$ cat src/rtl/rr_arb_pkg.sv
// Shared types, defaults and the round-robin search helper for the rr_mux_arbiter block.
// The search supports up to MAX_REQ requesters; callers zero-extend their request vectors.
package rr_arb_pkg;

   localparam int MAX_REQ          = 16;
   localparam int DEFAULT_N_REQ    = 4;
   localparam int DEFAULT_DATA_W   = 1;
   localparam int DEFAULT_HOLD_MAX = 4;

   typedef enum logic {
      ST_IDLE  = 1'b0,
      ST_GRANT = 1'b1
   } arbState_t;

   // First set bit of reqVec scanning upward from start, wrapping at nReq-1 back to 0.
   function automatic logic [3:0] rrNextIndex(input logic [MAX_REQ-1:0] reqVec,
                                             input logic [3:0]         start,
                                             input logic [4:0]         nReq);
      logic [3:0] result;
      logic       found;
      logic [4:0] idx;
      result = '0;
      found  = 1'b0;
      for (int i = 0; i < MAX_REQ; i++) begin
         idx = 5'(start) + 5'(i);
         if (idx >= nReq) idx = idx - nReq;
         if (!found && (5'(i) < nReq) && reqVec[idx[3:0]]) begin
            result = idx[3:0];
            found  = 1'b1;
         end
      end
      return result;
   endfunction

endpackage

$ cat src/rtl/rr_data_mux.sv
// N_REQ:1 combinational word mux with a valid-gated all-zeros output.
module rr_data_mux #(
   parameter int N_REQ  = 4,
   parameter int DATA_W = 1
) (
   input  logic [N_REQ*DATA_W-1:0]   i_data,
   input  logic [$clog2(N_REQ)-1:0]  i_sel,
   input  logic                      i_valid,
   output logic [DATA_W-1:0]         o_data
);

   localparam int SEL_W = $clog2(N_REQ);

   always_comb begin
      o_data = '0;
      for (int k = 0; k < N_REQ; k++) begin
         if (i_valid && (i_sel == SEL_W'(k))) o_data = i_data[k*DATA_W +: DATA_W];
      end
   end

endmodule

$ cat src/rtl/rr_mux_arbiter.sv
// Round-robin arbiter owning one shared output mux, with bounded hold time per grantee.
// Optional macro ARB_LOCK_EN adds a lock input that defers hold-time preemption.
module rr_mux_arbiter
   import rr_arb_pkg::*;
#(
   parameter int N_REQ    = DEFAULT_N_REQ,
   parameter int DATA_W   = DEFAULT_DATA_W,
   parameter int HOLD_MAX = DEFAULT_HOLD_MAX
) (
   input  logic                      clk,
   input  logic                      rst,
`ifdef ARB_LOCK_EN
   input  logic                      lock,
`endif
   input  logic [N_REQ-1:0]          req,
   input  logic [N_REQ*DATA_W-1:0]   data_in,
   output logic [N_REQ-1:0]          gnt,
   output logic                      gnt_valid,
   output logic [$clog2(N_REQ)-1:0]  sel,
   output logic [DATA_W-1:0]         data_out
);

   localparam int SEL_W  = $clog2(N_REQ);
   localparam int HOLD_W = $clog2(HOLD_MAX + 1);

   arbState_t           r_state;
   logic [N_REQ-1:0]    r_gnt;
   logic [SEL_W-1:0]    r_sel;
   logic [HOLD_W-1:0]   r_holdCnt;
   logic [SEL_W-1:0]    r_prioPtr;

   arbState_t           w_nextState;
   logic [N_REQ-1:0]    w_nextGnt;
   logic [SEL_W-1:0]    w_nextSel;
   logic [HOLD_W-1:0]   w_nextHold;
   logic [SEL_W-1:0]    w_nextPrio;
   logic [N_REQ-1:0]    w_others;
   logic [SEL_W-1:0]    w_idleIdx;
   logic [SEL_W-1:0]    w_rrIdx;
   logic [SEL_W-1:0]    w_grantIdx;
   logic                w_newGrant;
   logic                w_clearGrant;
   logic                w_holdAtMax;
   logic                w_lock;
   logic                w_gntValid;

`ifdef ARB_LOCK_EN
   assign w_lock = lock;
`else
   assign w_lock = 1'b0;
`endif

   // The current grantee is masked out so a handoff never lands back on it.
   assign w_others    = req & ~r_gnt;
   assign w_idleIdx   = SEL_W'(rrNextIndex(MAX_REQ'(req), 4'(r_prioPtr), 5'(N_REQ)));
   assign w_rrIdx     = SEL_W'(rrNextIndex(MAX_REQ'(w_others), 4'(r_sel + SEL_W'(1)), 5'(N_REQ)));
   assign w_holdAtMax = (r_holdCnt == HOLD_W'(HOLD_MAX));

   always_comb begin
      w_nextState  = r_state;
      w_nextSel    = r_sel;
      w_nextHold   = r_holdCnt;
      w_nextPrio   = r_prioPtr;
      w_newGrant   = 1'b0;
      w_clearGrant = 1'b0;
      w_grantIdx   = r_sel;
      case (r_state)
         ST_IDLE: begin
            if (|req) begin
               w_newGrant  = 1'b1;
               w_grantIdx  = w_idleIdx;
               w_nextState = ST_GRANT;
            end
         end
         ST_GRANT: begin
            if (!req[r_sel]) begin
               if (|w_others) begin
                  w_newGrant = 1'b1;
                  w_grantIdx = w_rrIdx;
               end else begin
                  w_clearGrant = 1'b1;
                  w_nextHold   = '0;
                  w_nextState  = ST_IDLE;
               end
            end else if (w_holdAtMax && !w_lock) begin
               if (|w_others) begin
                  w_newGrant = 1'b1;
                  w_grantIdx = w_rrIdx;
               end else begin
                  w_nextHold = HOLD_W'(1);
               end
            end else if (!w_holdAtMax) begin
               w_nextHold = r_holdCnt + HOLD_W'(1);
            end
         end
      endcase
      if (w_newGrant) begin
         w_nextSel  = w_grantIdx;
         w_nextHold = HOLD_W'(1);
         w_nextPrio = w_grantIdx + SEL_W'(1);
      end
   end

   always_comb begin
      w_nextGnt = r_gnt;
      for (int k = 0; k < N_REQ; k++) begin
         if (w_newGrant)        w_nextGnt[k] = (w_grantIdx == SEL_W'(k));
         else if (w_clearGrant) w_nextGnt[k] = 1'b0;
      end
   end

   always_ff @(posedge clk or posedge rst) begin
      if (rst) begin
         r_state   <= ST_IDLE;
         r_gnt     <= '0;
         r_sel     <= '0;
         r_holdCnt <= '0;
         r_prioPtr <= '0;
      end else begin
         r_state   <= w_nextState;
         r_gnt     <= w_nextGnt;
         r_sel     <= w_nextSel;
         r_holdCnt <= w_nextHold;
         r_prioPtr <= w_nextPrio;
      end
   end

   assign w_gntValid = |r_gnt;
   assign gnt        = r_gnt;
   assign gnt_valid  = w_gntValid;
   assign sel        = r_sel;

   rr_data_mux #(
      .N_REQ  (N_REQ),
      .DATA_W (DATA_W)
   ) u_dataMux (
      .i_data  (data_in),
      .i_sel   (r_sel),
      .i_valid (w_gntValid),
      .o_data  (data_out)
   );

endmodule
$ cat config.mk
export PLATFORM = asap7
export DESIGN_NAME = rr_mux_arbiter
export DESIGN_NICKNAME = d
export VERILOG_FILES = /design/src/rtl/rr_arb_pkg.sv /design/src/rtl/rr_data_mux.sv /design/src/rtl/rr_mux_arbiter.sv
export SDC_FILE = /design/constraint.sdc
export NUM_CORES = 1
export LEC_CHECK = 0
export ABC_AREA = 1
export BUFFER_PORTS_ARGS = -buffer_cell BUFx2_ASAP7_75t_R
export CAP_MARGIN = 20
export CORE_MARGIN = 3
export CORE_UTILIZATION = 55
export CORNER = TC
export CTS_CLUSTER_DIAMETER = 30
export DETAILED_ROUTE_END_ITERATION = 10
export HOLD_SLACK_MARGIN = 15.0
export PLACE_DENSITY = 0.77
export SYNTH_ARGS = -nofsm -noshare
export SYNTH_HDL_FRONTEND = slang
export SYNTH_HIERARCHICAL = 1
export SYNTH_MINIMUM_KEEP_SIZE = 0
export SYNTH_SLANG_ARGS = --single-unit
export TNS_END_PERCENT = 5
$ cat constraint.sdc
# times in ps, capacitances in fF
create_clock -name clk -period 600 [get_ports clk]
set_clock_uncertainty 10 [all_clocks]
set_input_delay 90 -clock clk [delete_from_list [all_inputs] [get_ports clk]]
set_output_delay 90 -clock clk [all_outputs]
set_load 0.5 [all_outputs]
### Yosys cells after proc, flatten, opt, wreduce, memory -nomap -nowiden

Index checks and enable logic that the tools add are counted.

| storage, ports and cells | value |
|---|---|
| register bits after elaboration | 12 |
| output and inout port bits | 8 |
| logic and storage cells | 145 |

| operators by class | value |
|---|---|
| add/sub/neg operators | 17 |
| magnitude comparators | 17 |
| eq/ne operators | 9 |
| muxes and demuxes | 70 |
| bitwise logic cells | 3 |
| reduce and logical (&&, ||, !) cells | 24 |

Operators with widths:

| cell | count |
|---|---|
| $lt 4x5->1 const B | 8 |
| $bmux 1 s4 | 8 |
| $mux 1 | 32 |
| $mux 4 | 8 |
| $mux 2 | 12 |
| $mux 3 | 6 |
| $sub 3x3->4 const B | 4 |
| $ge 3x3->1 const B | 4 |
| $ge 4x3->1 const B | 3 |
| $reduce_or 4->1 | 3 |
| $sub 4x3->4 const B | 3 |
| $logic_and 1x1->1 | 10 |
| $add 3x2->4 const B | 2 |
| $eq 2x2->1 const B | 4 |
| $add 2x1->3 const B | 2 |
| $add 2x2->3 const B | 2 |
| $logic_not 1->1 | 6 |
| $ne 3x3->1 const B | 2 |
| $add 3x1->4 const B | 1 |
| $and 4x4->4 | 1 |
| $eq 2x1->1 const B | 2 |
| $logic_not 2->1 | 2 |
| $not 4->4 | 1 |
| $pmux 1 s2 | 2 |
| 11 further kinds | 12 |

### Logic depth before layout (Yosys ltp)

Gate-level depths: netlist (run 1).

| logic depth | value |
|---|---|
| depth after elaboration | 21 |
| mapped depth | 14 |
| depth with buffers taken out | 13 |

### Hierarchy

The synthesis (run 1) kept the hierarchy.

By module, submodules not included:

| module | times used | cells each | area an instance (um2) | sequential area each (um2) |
|---|---|---|---|---|
| rr_mux_arbiter | 1 | 165 | 19.931 | 4.549 |
| rr_data_mux | 1 | 10 | 0.889 | 0.000 |

### Least setup slack after synthesis (run 1)

OpenSTA, ideal clock, no wires.

| timing | value |
|---|---|
| kind | input -> register |
| start point | input req[0] |
| end point | register r_prioPtr[1] |
| library setup time | 24.5 ps |
| arrival time | 320.3 ps |
| data required time | 565.5 ps |
| slack | 245.3 ps |
| cell stages on the path | 11 |
| path buffers | 1 |
| path through | BUFx2 AND2x4 OAI21x1 NAND2x2 AOI21x1 OAI21x1 OAI21x1 NOR2x1 OAI21x1 NOR2x1 AOI21x1 |

| on the way | value |
|---|---|
| word-level cells in the longest chain between the ends | 18 |

RTL lines:

| what | line | text |
|---|---|---|
| from (decl) | rr_mux_arbiter.sv:15 | `input logic [N_REQ-1:0] req,` |
| $and 4x4->4 | rr_mux_arbiter.sv:54 | `assign w_others = req & ~r_gnt;` |
| $bmux 1 s4 | rr_arb_pkg.sv:27 | `if (!found && (5'(i) < nReq) && reqVec[idx[3:0]]) begin` |
| $mux 1 (not written as such) | rr_arb_pkg.sv:27 |  |
| $mux 1 | rr_arb_pkg.sv:27 |  |
| $logic_not 1->1 | rr_arb_pkg.sv:27 |  |
| $logic_and 1x1->1 | rr_arb_pkg.sv:27 |  |
| $mux 1 | rr_arb_pkg.sv:27 |  |
| $logic_not 1->1 | rr_arb_pkg.sv:27 |  |
| (+2 left out) | - |  |
| $logic_not 1->1 | rr_arb_pkg.sv:27 |  |
| $logic_and 1x1->1 | rr_arb_pkg.sv:27 |  |
| $mux 2 | rr_arb_pkg.sv:27 |  |
| $mux 2 | rr_mux_arbiter.sv:77, rr_mux_arbiter.sv:86 |  |
| $mux 2 | rr_mux_arbiter.sv:85 | `end else if (w_holdAtMax && !w_lock) begin` |
| $mux 2 | rr_mux_arbiter.sv:76 | `if (!req[r_sel]) begin` |
| $pmux 2 s2 | rr_mux_arbiter.sv:67 | `case (r_state)` |
| $add 2x1->2 | rr_mux_arbiter.sv:100 | `w_nextPrio = w_grantIdx + SEL_W'(1);` |
| to (signal assigned) | rr_mux_arbiter.sv:124 | `r_prioPtr <= w_nextPrio;` |
| to (decl) | rr_mux_arbiter.sv:30 | `logic [SEL_W-1:0] r_prioPtr;` |

Parallel ways exist; a longest one is shown, timed or not. The select of a mux whose other input is x is not followed.
A chain may end at the register's enable or synchronous reset.

### Worst setup path in the final report (run 1)

| timing | value |
|---|---|
| start point | register r_sel[0], in the netlist sel[0] |
| end point | register r_gnt[2], in the netlist gnt[2] |

| on the way | value |
|---|---|
| word-level cells in the longest chain between the ends | 21 |

RTL lines:

| what | line | text |
|---|---|---|
| from (decl) | rr_mux_arbiter.sv:28 | `logic [SEL_W-1:0] r_sel;` |
| from (signal assigned) | rr_mux_arbiter.sv:122 | `r_sel <= w_nextSel;` |
| branches (longest 21 deep; another with $add 3x1->4) | - |  |
| to (signal assigned) | rr_mux_arbiter.sv:121 | `r_gnt <= w_nextGnt;` |
| to (decl) | rr_mux_arbiter.sv:27 | `logic [N_REQ-1:0] r_gnt;` |

Parallel ways; which one is timed is not known. The select of a mux whose other input is x is not followed.

==> out/metrics.cfg, run 1 <==
[outcome]
status = complete, no violations

[floorplanning]
initial_core_util_pct = 60.2
io_pins = 18
dieHeight_um = 12.2
die_area_um2 = 148
num_rows = 21
core_um2 = 34.6
fp.dieW_um = 12.2

[cts]
clk_pin_slew_ps = 23
cts_max_path_buffers = 2
hold_buffers = 0
htreeDepth = 1
cts_resized = 0
cts_tree = built
worst_skew_pair.late_latency_ps = 41
cts_root_buf = BUFx2
cts.sinks = 12
cts_setup_buffers = 0
cts_buffers = 3

[critical_path]
path_class = reg -> reg
crit_family = flip-flops
cp-start-kind = register
startpoint = sel[0]$_DFFE_PP0P_
cp_slowest_cell = DFFASRHQNx1
cp_slowest_stage_delay_ps = 118
crit_top_cell = OAI21x1
crit_chain = INVx3, AOI21x1, NOR2x1, NOR2x1, OAI21x1, OAI21x1, INVx2, NAND2x1, AOI21x1, INVx4, NAND2x2, OAI21x1
path_max_fanout = 12
reg2reg_depth = 12
worst-path-stages = 12
worstReg2RegStart = sel[0]$_DFFE_PP0P_
crit_buf_inv = 3
crit_required_ps = 616
cp-end-kind = register
critPathArrivalTime_ps = 424

[detailed_routing]
drc = 0
num_vias = 1539
via_per_inst = 6.33
first_pass_iters = 3
avgRoutedWirePerCell_um = 1.72
wl_um = 417
initialDrtViolationCount = 30
ant_nets = 0

[grt]
grtUsageTotal_pct = 3.46
grt_pass1_vias = 1505
grt_pass1_wl_um = 689
gr-total-overflow = 0
grt_max_degree = 13

[timing]
min_period_ps = 408
max_freq_ghz = 2.45
finalSetupViolations = 0
period_share_pct = 68.0
drv_slew = 0
hold_viol = 0
rsz0062_at_grt = false
relSlewSlack_pct = 57.4
tightest_slew_ps = 136
fin_tns_setup_ps = 0

[synthesis]
yosysSeqAreaShare_pct = 21.8
synth.distinct_cells = 32
synthTopCellsByArea = DFFASRHQNx1 (22%), AOI21x1 (14%), OAI21x1 (13%), NAND2x1 (10%), NOR2x1 (6.3%)
syn-cell-area_um2 = 20.8
ys_seq_elements = 12
netlist.area_leader.share_pct = 21.8
synth_largest_area_cell = DFFASRHQNx1
yosys_warnings = 33
synth_area_per_cell_um2 = 0.119
synthCells = 175

[placement]
io_buffers = 17
finalWeightedCongestion = 0.499
hpwl_um = 360
place_area_um2 = 22.9

[finish]
final_area_um2 = 23.3
layout-drive-gt1-share_pct = 25.4
final_nets = 212
area_growth_syn_to_layout_pct = 12.0
diodes = 0

[power_and_ir_drop]
pwr-share-comb_pct = 75.3
p_int_mw = 0.140
p_sw_mw = 0.194
leakagePower_nw = 15.0
pwr-share-clk_pct = 5.6
p_seq_share_pct = 19.2
ir_worst_vdd_mv = 3.90
powerDensity_nw_per_um2 = 14300
swShare_pct = 58.2

[hold_path]
hold_path.class = in -> async

[run]
cap_violations = 0

-- area by class of cell --
cell class,count,area (µm²)
clock buffer,4,0.394
fill,192,11.3
inverter,28,1.37
multi-input combinational,128,14.0
sequential,12,4.55
tap,42,1.22
tie,12,0.525
timing repair buffer,17,1.24
-- per-stage QoR --
step / hold WS [ps] / power, mW / worst slack (ps) / cells / utilization, %
floorplan: 57.0 / 0.292 / 245 / 186 / -
global placement: 60.5 / 0.310 / 203 / 239 / 66.3
detailed placement: 59.4 / 0.315 / 190 / 239 / 66.3
CTS: 57.7 / 0.334 / 195 / 243 / 67.4
global route: 58.4 / 0.348 / 176 / 243 / 67.4
finish: 57.1 / 0.334 / 192 / 243 / 67.4
-- cell families (layout without fill, tap and decap cells) --
family                 after synthesis  in the layout  synth area share [%]
AND/OR/NAND/NOR                     66             66                  31.5
XOR/XNOR                             4              4                  3.08
other                                1             12                 0.210
AO/OA/AOI/OAI                       58             58                  32.8
buffers and inverters               34             49                  10.6
flip-flops                          12             12                  21.8
-- power by group through the flow --
stage | Combinational, mW | Clock (mW) | Sequential (mW)
2_1_floorplan | 0.242 | 0 | 0.0506
3_3_place_gp | 0.246 | 0 | 0.0642
3_5_place_dp | 0.251 | 0 | 0.0645
4_1_cts | 0.252 | 0.0185 | 0.0639
5_1_grt | 0.264 | 0.0193 | 0.0652
6_report | 0.251 | 0.0185 | 0.0640
-- cells in the mapped netlist, drive strengths merged --
cell       count
NAND2         29
INV           28
AOI21         25
OAI21         23
NOR2          19
DFFASRHQN     12
AND2           9
BUF            6
AO21           4
OR4            3
XOR2           3
AOI22          2
OAI22          2
OR2            2
OR3            2
AND3           1
AO32           1
AOI211         1
NOR3           1
TIEHI          1
XNOR2          1
-- registers in the layout, indices dropped and copies added, names as in the netlist --
signal and flops:
r_state 1, r_holdCnt 3, sel 2, gnt 4, r_prioPtr 2
-- cells in the final DEF, fill, tap and decap left out --
master,netlist,layout
NAND2x2,5,5
INVx3,2,2
OR3x1,2,2
OR2x2,1,1
TIEHIx1,1,12
AND2x4,1,1
OAI21x1,23,23
OAI22x1,2,2
DFFASRHQNx1,12,12
NOR2x1,15,15
INVx2,3,3
NAND2x1,24,24
XOR2x2,3,3
OR4x1,3,3
BUFx8,0,1
BUFx2,1,20
NOR2x2,4,4
NOR3x1,1,1
AO32x1,1,1
AOI22x1,2,2
INVx4,1,1
XNOR2x2,1,1
AND2x2,8,8
AOI21x1,25,25
AND3x1,1,1
AOI211x1,1,1
INVx1,22,22
AO21x1,4,4
OR2x6,1,1
-- routing by layer --
metal / wire length (µm) / global-route usage, %
M4: 27 / 0.774
M7: 0 / 0
M2: 141 / 6.80
M3: 232 / 8.01
M5: 15 / 0.923
M6: 0 / 0
-- worst reg2reg max path, stage by stage (launching register included) --
cell	delay (ps)
DFFASRHQNx1	118
INVx3	44
AOI21x1	31
NOR2x1	22
NOR2x1	28
OAI21x1	19
OAI21x1	26
INVx2	12
NAND2x1	14
AOI21x1	22
INVx4	20
NAND2x2	13
OAI21x1	14
-- worst paths after layout --
check | slack (ps) | to
max | 192 | gnt[2]$_DFFE_PP0P_
min | 57 | gnt[1]$_DFFE_PP0P_
max reg2reg | 192 | gnt[2]$_DFFE_PP0P_
min reg2reg | 59 | r_holdCnt[0]$_DFFE_PP0P_
max in group asynchronous | 500 | r_holdCnt[0]$_DFFE_PP0P_
min in group clk | 59 | r_holdCnt[0]$_DFFE_PP0P_
No activity file was read; power rests on OpenSTA's default activity.
==> run 2: changes to the inputs <==
CORE_UTILIZATION = 53   (was 55)
PLACE_DENSITY = 0.78   (was 0.77)
clock period = 360 ps   (was 600 ps; I/O delays follow)
==> run 2 against run 1 <==
Net effect:
- via count is 1.7% higher
- total power rose by 77%
- largest cell class unchanged
- critical endpoint is now gnt[3]$_DFFE_PP0P_
- clock power is 9% higher
- critical path depth unchanged
- non-clock buffer count rose by 13
- final cell count is 5.8% higher
- first-iteration DRC count up 90%
- core utilization fell by 0.75 points
- sequential share of layout area fell by 1.0 points
==> out/metrics.cfg, run 2 (synthesis gave the netlist of run 1 again) <==
[cts]
cts.sinks = 12
htreeDepth = 1
cts_max_path_buffers = 2
cts_buffers = 3
hold_buffers = 0
clk_pin_slew_ps = 21
cts_tree = built
worst_skew_pair.late_latency_ps = 39
cts_root_buf = BUFx2

[finish]
diodes = 0
largest_reg_flops = 4
layout-drive-gt1-share_pct = 30.5
fill_cells = 211
regArea_um2 = 4.55
area_growth_syn_to_layout_pct = 18.1
layout_commonest_cell = AOI21x1
multi_input_area_um2 = 14.1
final_area_um2 = 24.6
final_nets = 225
layout_common_cells = AOI21x1 (25), OAI21x1 (23), INVx1 (22), NAND2x1 (22), BUFx2 (20)
fin_util_pct = 66.7

[power_and_ir_drop]
leakagePower_nw = 16.6
p_sw_mw = 0.331
swShare_pct = 56.2
powerDensity_nw_per_um2 = 24000
ir_worst_vdd_mv = 7.63
pwr-share-comb_pct = 82.4
pwr-share-clk_pct = 3.4
p_int_mw = 0.258
p_seq_share_pct = 14.2
total_power_mw = 0.589

[floorplanning]
initial_core_util_pct = 56.4
fp.dieW_um = 12.3
num_rows = 22
core_um2 = 36.9
die_area_um2 = 150
io_pins = 18
dieHeight_um = 12.3

[hold_path]
hold_path.class = in -> async

[placement]
io_buffers = 17
hpwl_um = 359
finalWeightedCongestion = 0.489
preCtsSetupSlack_ps = -6.03
place_area_um2 = 23.5

[timing]
tightest_slew_ps = 99.1
period_share_pct = 96.5
drv_slew = 0
setup_slack_ps = 12.7
max_freq_ghz = 2.88
hold_viol = 0
relSlewSlack_pct = 69.0
rsz0062_at_grt = false
min_period_ps = 347
fin_tns_setup_ps = 0
finalSetupViolations = 0

[grt]
grt_pass1_vias = 1501
grtUsageTotal_pct = 3.31
gr-total-overflow = 0
grt_pass1_wl_um = 674
grt_max_degree = 13

[critical_path]
path_class = reg -> reg
critPathArrivalTime_ps = 356
cp_slowest_cell = DFFASRHQNx1
cp-start-kind = register
cp-end-kind = register
path_max_fanout = 12
crit_chain = BUFx6f, INVx4, AOI21x1, NOR2x1, NOR2x1, OAI21x1, OAI21x1, OAI21x1, NOR2x1, OAI21x1, BUFx3, OAI22x1
cp_slowest_stage_delay_ps = 60
crit_buf_inv = 3
crit_required_ps = 369
crit_family = compound AO/OA/AOI/OAI gates
crit_top_cell = OAI21x1

[detailed_routing]
num_vias = 1565
avgRoutedWirePerCell_um = 1.62
wl_um = 417
via_per_inst = 6.09
first_pass_iters = 2
ant_nets = 0
initialDrtViolationCount = 57
drc = 0

[outcome]
status = complete, no violations

[run]
cap_violations = 0

run 2: changes by cell type in the layout (fill, tap and decap cells not counted):
cell     change
BUFx8        -1
INVx4        +1
BUFx3       +11
INVx3        -1
NAND2x1      -2
NAND2x2      +2
BUFx6f       +2
run 2: metal layers:
layer	part of all wire [%]	GRT usage (%)	routed length, µm
M6	0	0	0
M3	54	7.44	226
M2	34	6.69	141
M5	5.8	1.10	24
M4	5.8	0.555	24
M7	0	0	0
run 2: final timing paths:
path / from / to / depth (start not counted) / slack [ps]
setup / recovery: sel[0]$_DFFE_PP0P_ / gnt[3]$_DFFE_PP0P_ / 12 / 13
hold / removal: rst / gnt[0]$_DFFE_PP0P_ / 2 / 23
setup reg to reg: sel[0]$_DFFE_PP0P_ / gnt[3]$_DFFE_PP0P_ / 12 / 13
hold reg to reg: r_holdCnt[0]$_DFFE_PP0P_ / r_holdCnt[0]$_DFFE_PP0P_ / 1 / 60
max in group asynchronous: rst / r_holdCnt[2]$_DFFE_PP0P_ / 2 / 294
min in group clk: r_holdCnt[0]$_DFFE_PP0P_ / r_holdCnt[0]$_DFFE_PP0P_ / 1 / 60
run 2: through the flow:
step                cells  hold WS [ps]
floorplan             186          47.6
global placement      246          50.9
detailed placement    246          50.9
CTS                   250          24.0
global route          257          24.8
finish                257          23.0
run 2: layout make-up:
class	count	share of cell area, %
multi-input combinational	128	57.5
sequential	12	18.5
timing repair buffer	30	10.1
inverter	28	5.63
tap	44	5.22
tie	12	2.13
clock buffer	3	0.889
run 2: timing repair:
item | in CTS | in global routing
setup buffers | 1 | 7
cloned | 0 | 0
endpoints found under the setup margin | 1 | 4
gates resized for setup | 0 | 3
pin swaps | 0 | 4
run 2: worst register-to-register path, stage delays in order, from the launching register on:
cell,delay (ps)
DFFASRHQNx1,60
BUFx6f,29
INVx4,21
AOI21x1,23
NOR2x1,22
NOR2x1,26
OAI21x1,17
OAI21x1,25
OAI21x1,19
NOR2x1,21
OAI21x1,18
BUFx3,25
OAI22x1,12
run 2: power by group through the flow:
stage	registers, mW	logic, mW	clock network (mW)
4_1_cts	0.0841	0.457	0.0201
5_1_grt	0.0856	0.510	0.0213
3_5_place_dp	0.0857	0.453	0
3_3_place_gp	0.0851	0.447	0
2_1_floorplan	0.0843	0.403	0
6_report	0.0838	0.485	0.0202
==> run 3: changes to the inputs <==
CAP_MARGIN = default   (was 20)
CORE_MARGIN = default   (was 3)
clock period = 290 ps   (was 360 ps; I/O delays follow)
==> run 3 against run 2 <==
Net effect:
- the flow now finishes with violations (setup timing)
- first-iteration DRC count fell by 65%
- combinational power rose by 58%
- setup slack got worse by 55 ps
- via count rose by 15%
- hold slack improved by 6.1 ps
- largest cell class unchanged
- largest power group unchanged
- highest routed layer unchanged
==> out/metrics.cfg, run 3 (synthesis gave the netlist of run 1 again) <==
[critical_path]
cp_slowest_stage_delay_ps = 72
critPathArrivalTime_ps = 344
path_max_fanout = 5
crit_chain = BUFx6f, XOR2x2, OAI21x1, OAI21x1, AOI21x1, NAND2x1, INVx1, OAI21x1, OAI21x1, BUFx3, OAI22x1
crit_required_ps = 301
crit_top_cell = OAI21x1
cp-end-kind = register
reg2reg_depth = 11
worstReg2RegStart = r_prioPtr[0]$_DFFE_PP0P_
path_class = reg -> reg
startpoint = r_prioPtr[0]$_DFFE_PP0P_
cp-start-kind = register
cp_slowest_cell = DFFASRHQNx1

[grt]
gr-total-overflow = 0
grt_pass1_vias = 1807
grt_max_degree = 13
grt_pass1_wl_um = 786
grtUsageTotal_pct = 8.92

[hold_path]
hold_path.class = in -> async

[detailed_routing]
m3_wirelength_um = 268
via_per_inst = 6.06
wl_um = 473
route.m4.wl_um = 35
avgRoutedWirePerCell_um = 1.59
wl_m2_um = 153
initialDrtViolationCount = 20
ant_nets = 0
num_vias = 1806
first_pass_iters = 2
top_layer = M5
drc = 0

[timing]
finalSetupViolations = 12
period_share_pct = 115
max_freq_ghz = 3.01
setup_slack_ps = -42.7
hold_viol = 0
tightest_slew_ps = 102
relSlewSlack_pct = 68.2
rsz0062_at_grt = true
min_period_ps = 333
drv_slew = 0

[finish]
diodes = 0
layout_common_cells = BUFx3 (45), AOI21x1 (25), OAI21x1 (23), NAND2x1 (21), BUFx2 (21)
layout_commonest_cell = BUFx3
final_nets = 265
final_area_um2 = 28.7
area_growth_syn_to_layout_pct = 38.0
stdcell_count = 298
fill_cells = 168
layout-drive-gt1-share_pct = 43.3
largest_reg_flops = 4

[cts]
cts_root_buf = BUFx2
cts.sinks = 12
clk_pin_slew_ps = 23
worst_skew_pair.late_latency_ps = 41
cts_tree = built
cts_max_path_buffers = 2
htreeDepth = 1
cts_buffers = 3

[power_and_ir_drop]
p_int_mw = 0.446
leakagePower_nw = 22.3
swShare_pct = 50.7
p_sw_mw = 0.457
powerDensity_nw_per_um2 = 31400
pwr-share-comb_pct = 84.7
p_seq_share_pct = 11.1
pwr-share-clk_pct = 4.2
ir_worst_vdd_mv = 10.5

[placement]
io_buffers = 17
finalWeightedCongestion = 0.534
place_area_um2 = 27.4
hpwl_um = 392
dp.cells = 288

[floorplanning]
io_pins = 18
num_rows = 22
die_area_um2 = 68.3
dieHeight_um = 8.27
core_um2 = 36.9
fp.dieW_um = 8.27
initial_core_util_pct = 56.4

[run]
cap_violations = 0

[outcome]
violations = setup timing
status = finished with violations

[run 3: cell types whose count changed in the layout (fill, tap and decap cells not counted), moves of 2 or more]
cell / change
BUFx6f: +5
INVx1: -3
BUFx3: +34
INVx5: +2
[run 3: repair_timing]
| item | CTS | global route |
|---|---|---|
| cloned | 1 | 0 |
| setup endpoints to repair | 12 | 12 |
| endpoints found under the hold margin | 12 | 0 |
| hold buffers | 1 | 0 |
| setup buffers | 4 | 0 |
| resized for setup | 13 | 2 |
| pin swaps | 16 | 4 |
[run 3: metrics by stage]
stage / power, mW / worst slack [ps] / TNS [ps] / hold slack [ps] / util [%]
global route: 0.933 / -50.5 / -419 / 30.5 / 77.9
global placement: 0.805 / -38.4 / -235 / 58.5 / 74.3
CTS: 0.894 / -37.5 / -277 / 28.8 / 77.8
floorplan: 0.605 / -52.8 / -340 / 37.1 / -
detailed placement: 0.820 / -45.7 / -287 / 59.5 / 74.3
finish: 0.903 / -42.7 / -324 / 29.1 / 77.9
[run 3: final cells by class]
class,count,area [µm²],share of cell area [%]
Multi-Input combinational cell,128,14.2,49.4
Timing Repair Buffer,70,6.27,21.8
Sequential cell,12,4.55,15.8
Inverter,28,1.50,5.23
Tap cell,44,1.28,4.47
Tie cell,12,0.525,1.83
Clock buffer,4,0.394,1.37
[run 3: final timing paths]
check,to,slack (ps)
setup / recovery,gnt[1]$_DFFE_PP0P_,-43
hold / removal,gnt[0]$_DFFE_PP0P_,29
setup reg to reg,gnt[1]$_DFFE_PP0P_,-43
hold reg to reg,r_holdCnt[0]$_DFFE_PP0P_,66
max in group asynchronous,gnt[1]$_DFFE_PP0P_,218
min in group clk,r_holdCnt[0]$_DFFE_PP0P_,66
[run 3: worst max-delay path, delay by kind of cell, from the launching register on]
| family | cells | cell delay (ps) |
|---|---|---|
| AO/OA/AOI/OAI | 6 | 100 |
| XOR/XNOR | 1 | 45 |
| buffers and inverters | 3 | 67 |
| flip-flops | 1 | 72 |
| AND/OR/NAND/NOR | 1 | 17 |
[run 3: metal layers]
| metal | vias to the layer above | global-route usage (%) |
|---|---|---|
| M4 | 18 | 1.29 |
| M5 | 0 | 2.26 |
| M2 | 978 | 17.5 |
| M1 | 710 | - |
| M7 | - | 0 |
| M6 | 0 | 0 |
| M3 | 100 | 21.5 |
[run 3: power by group through the flow]
stage / registers (mW) / logic [mW] / clock network, mW
after floorplan: 0.105 / 0.500 / 0
after global placement: 0.100 / 0.705 / 0
after detailed placement: 0.101 / 0.719 / 0
after CTS: 0.0998 / 0.756 / 0.0381
after global routing: 0.101 / 0.792 / 0.0394
final: 0.100 / 0.765 / 0.0380
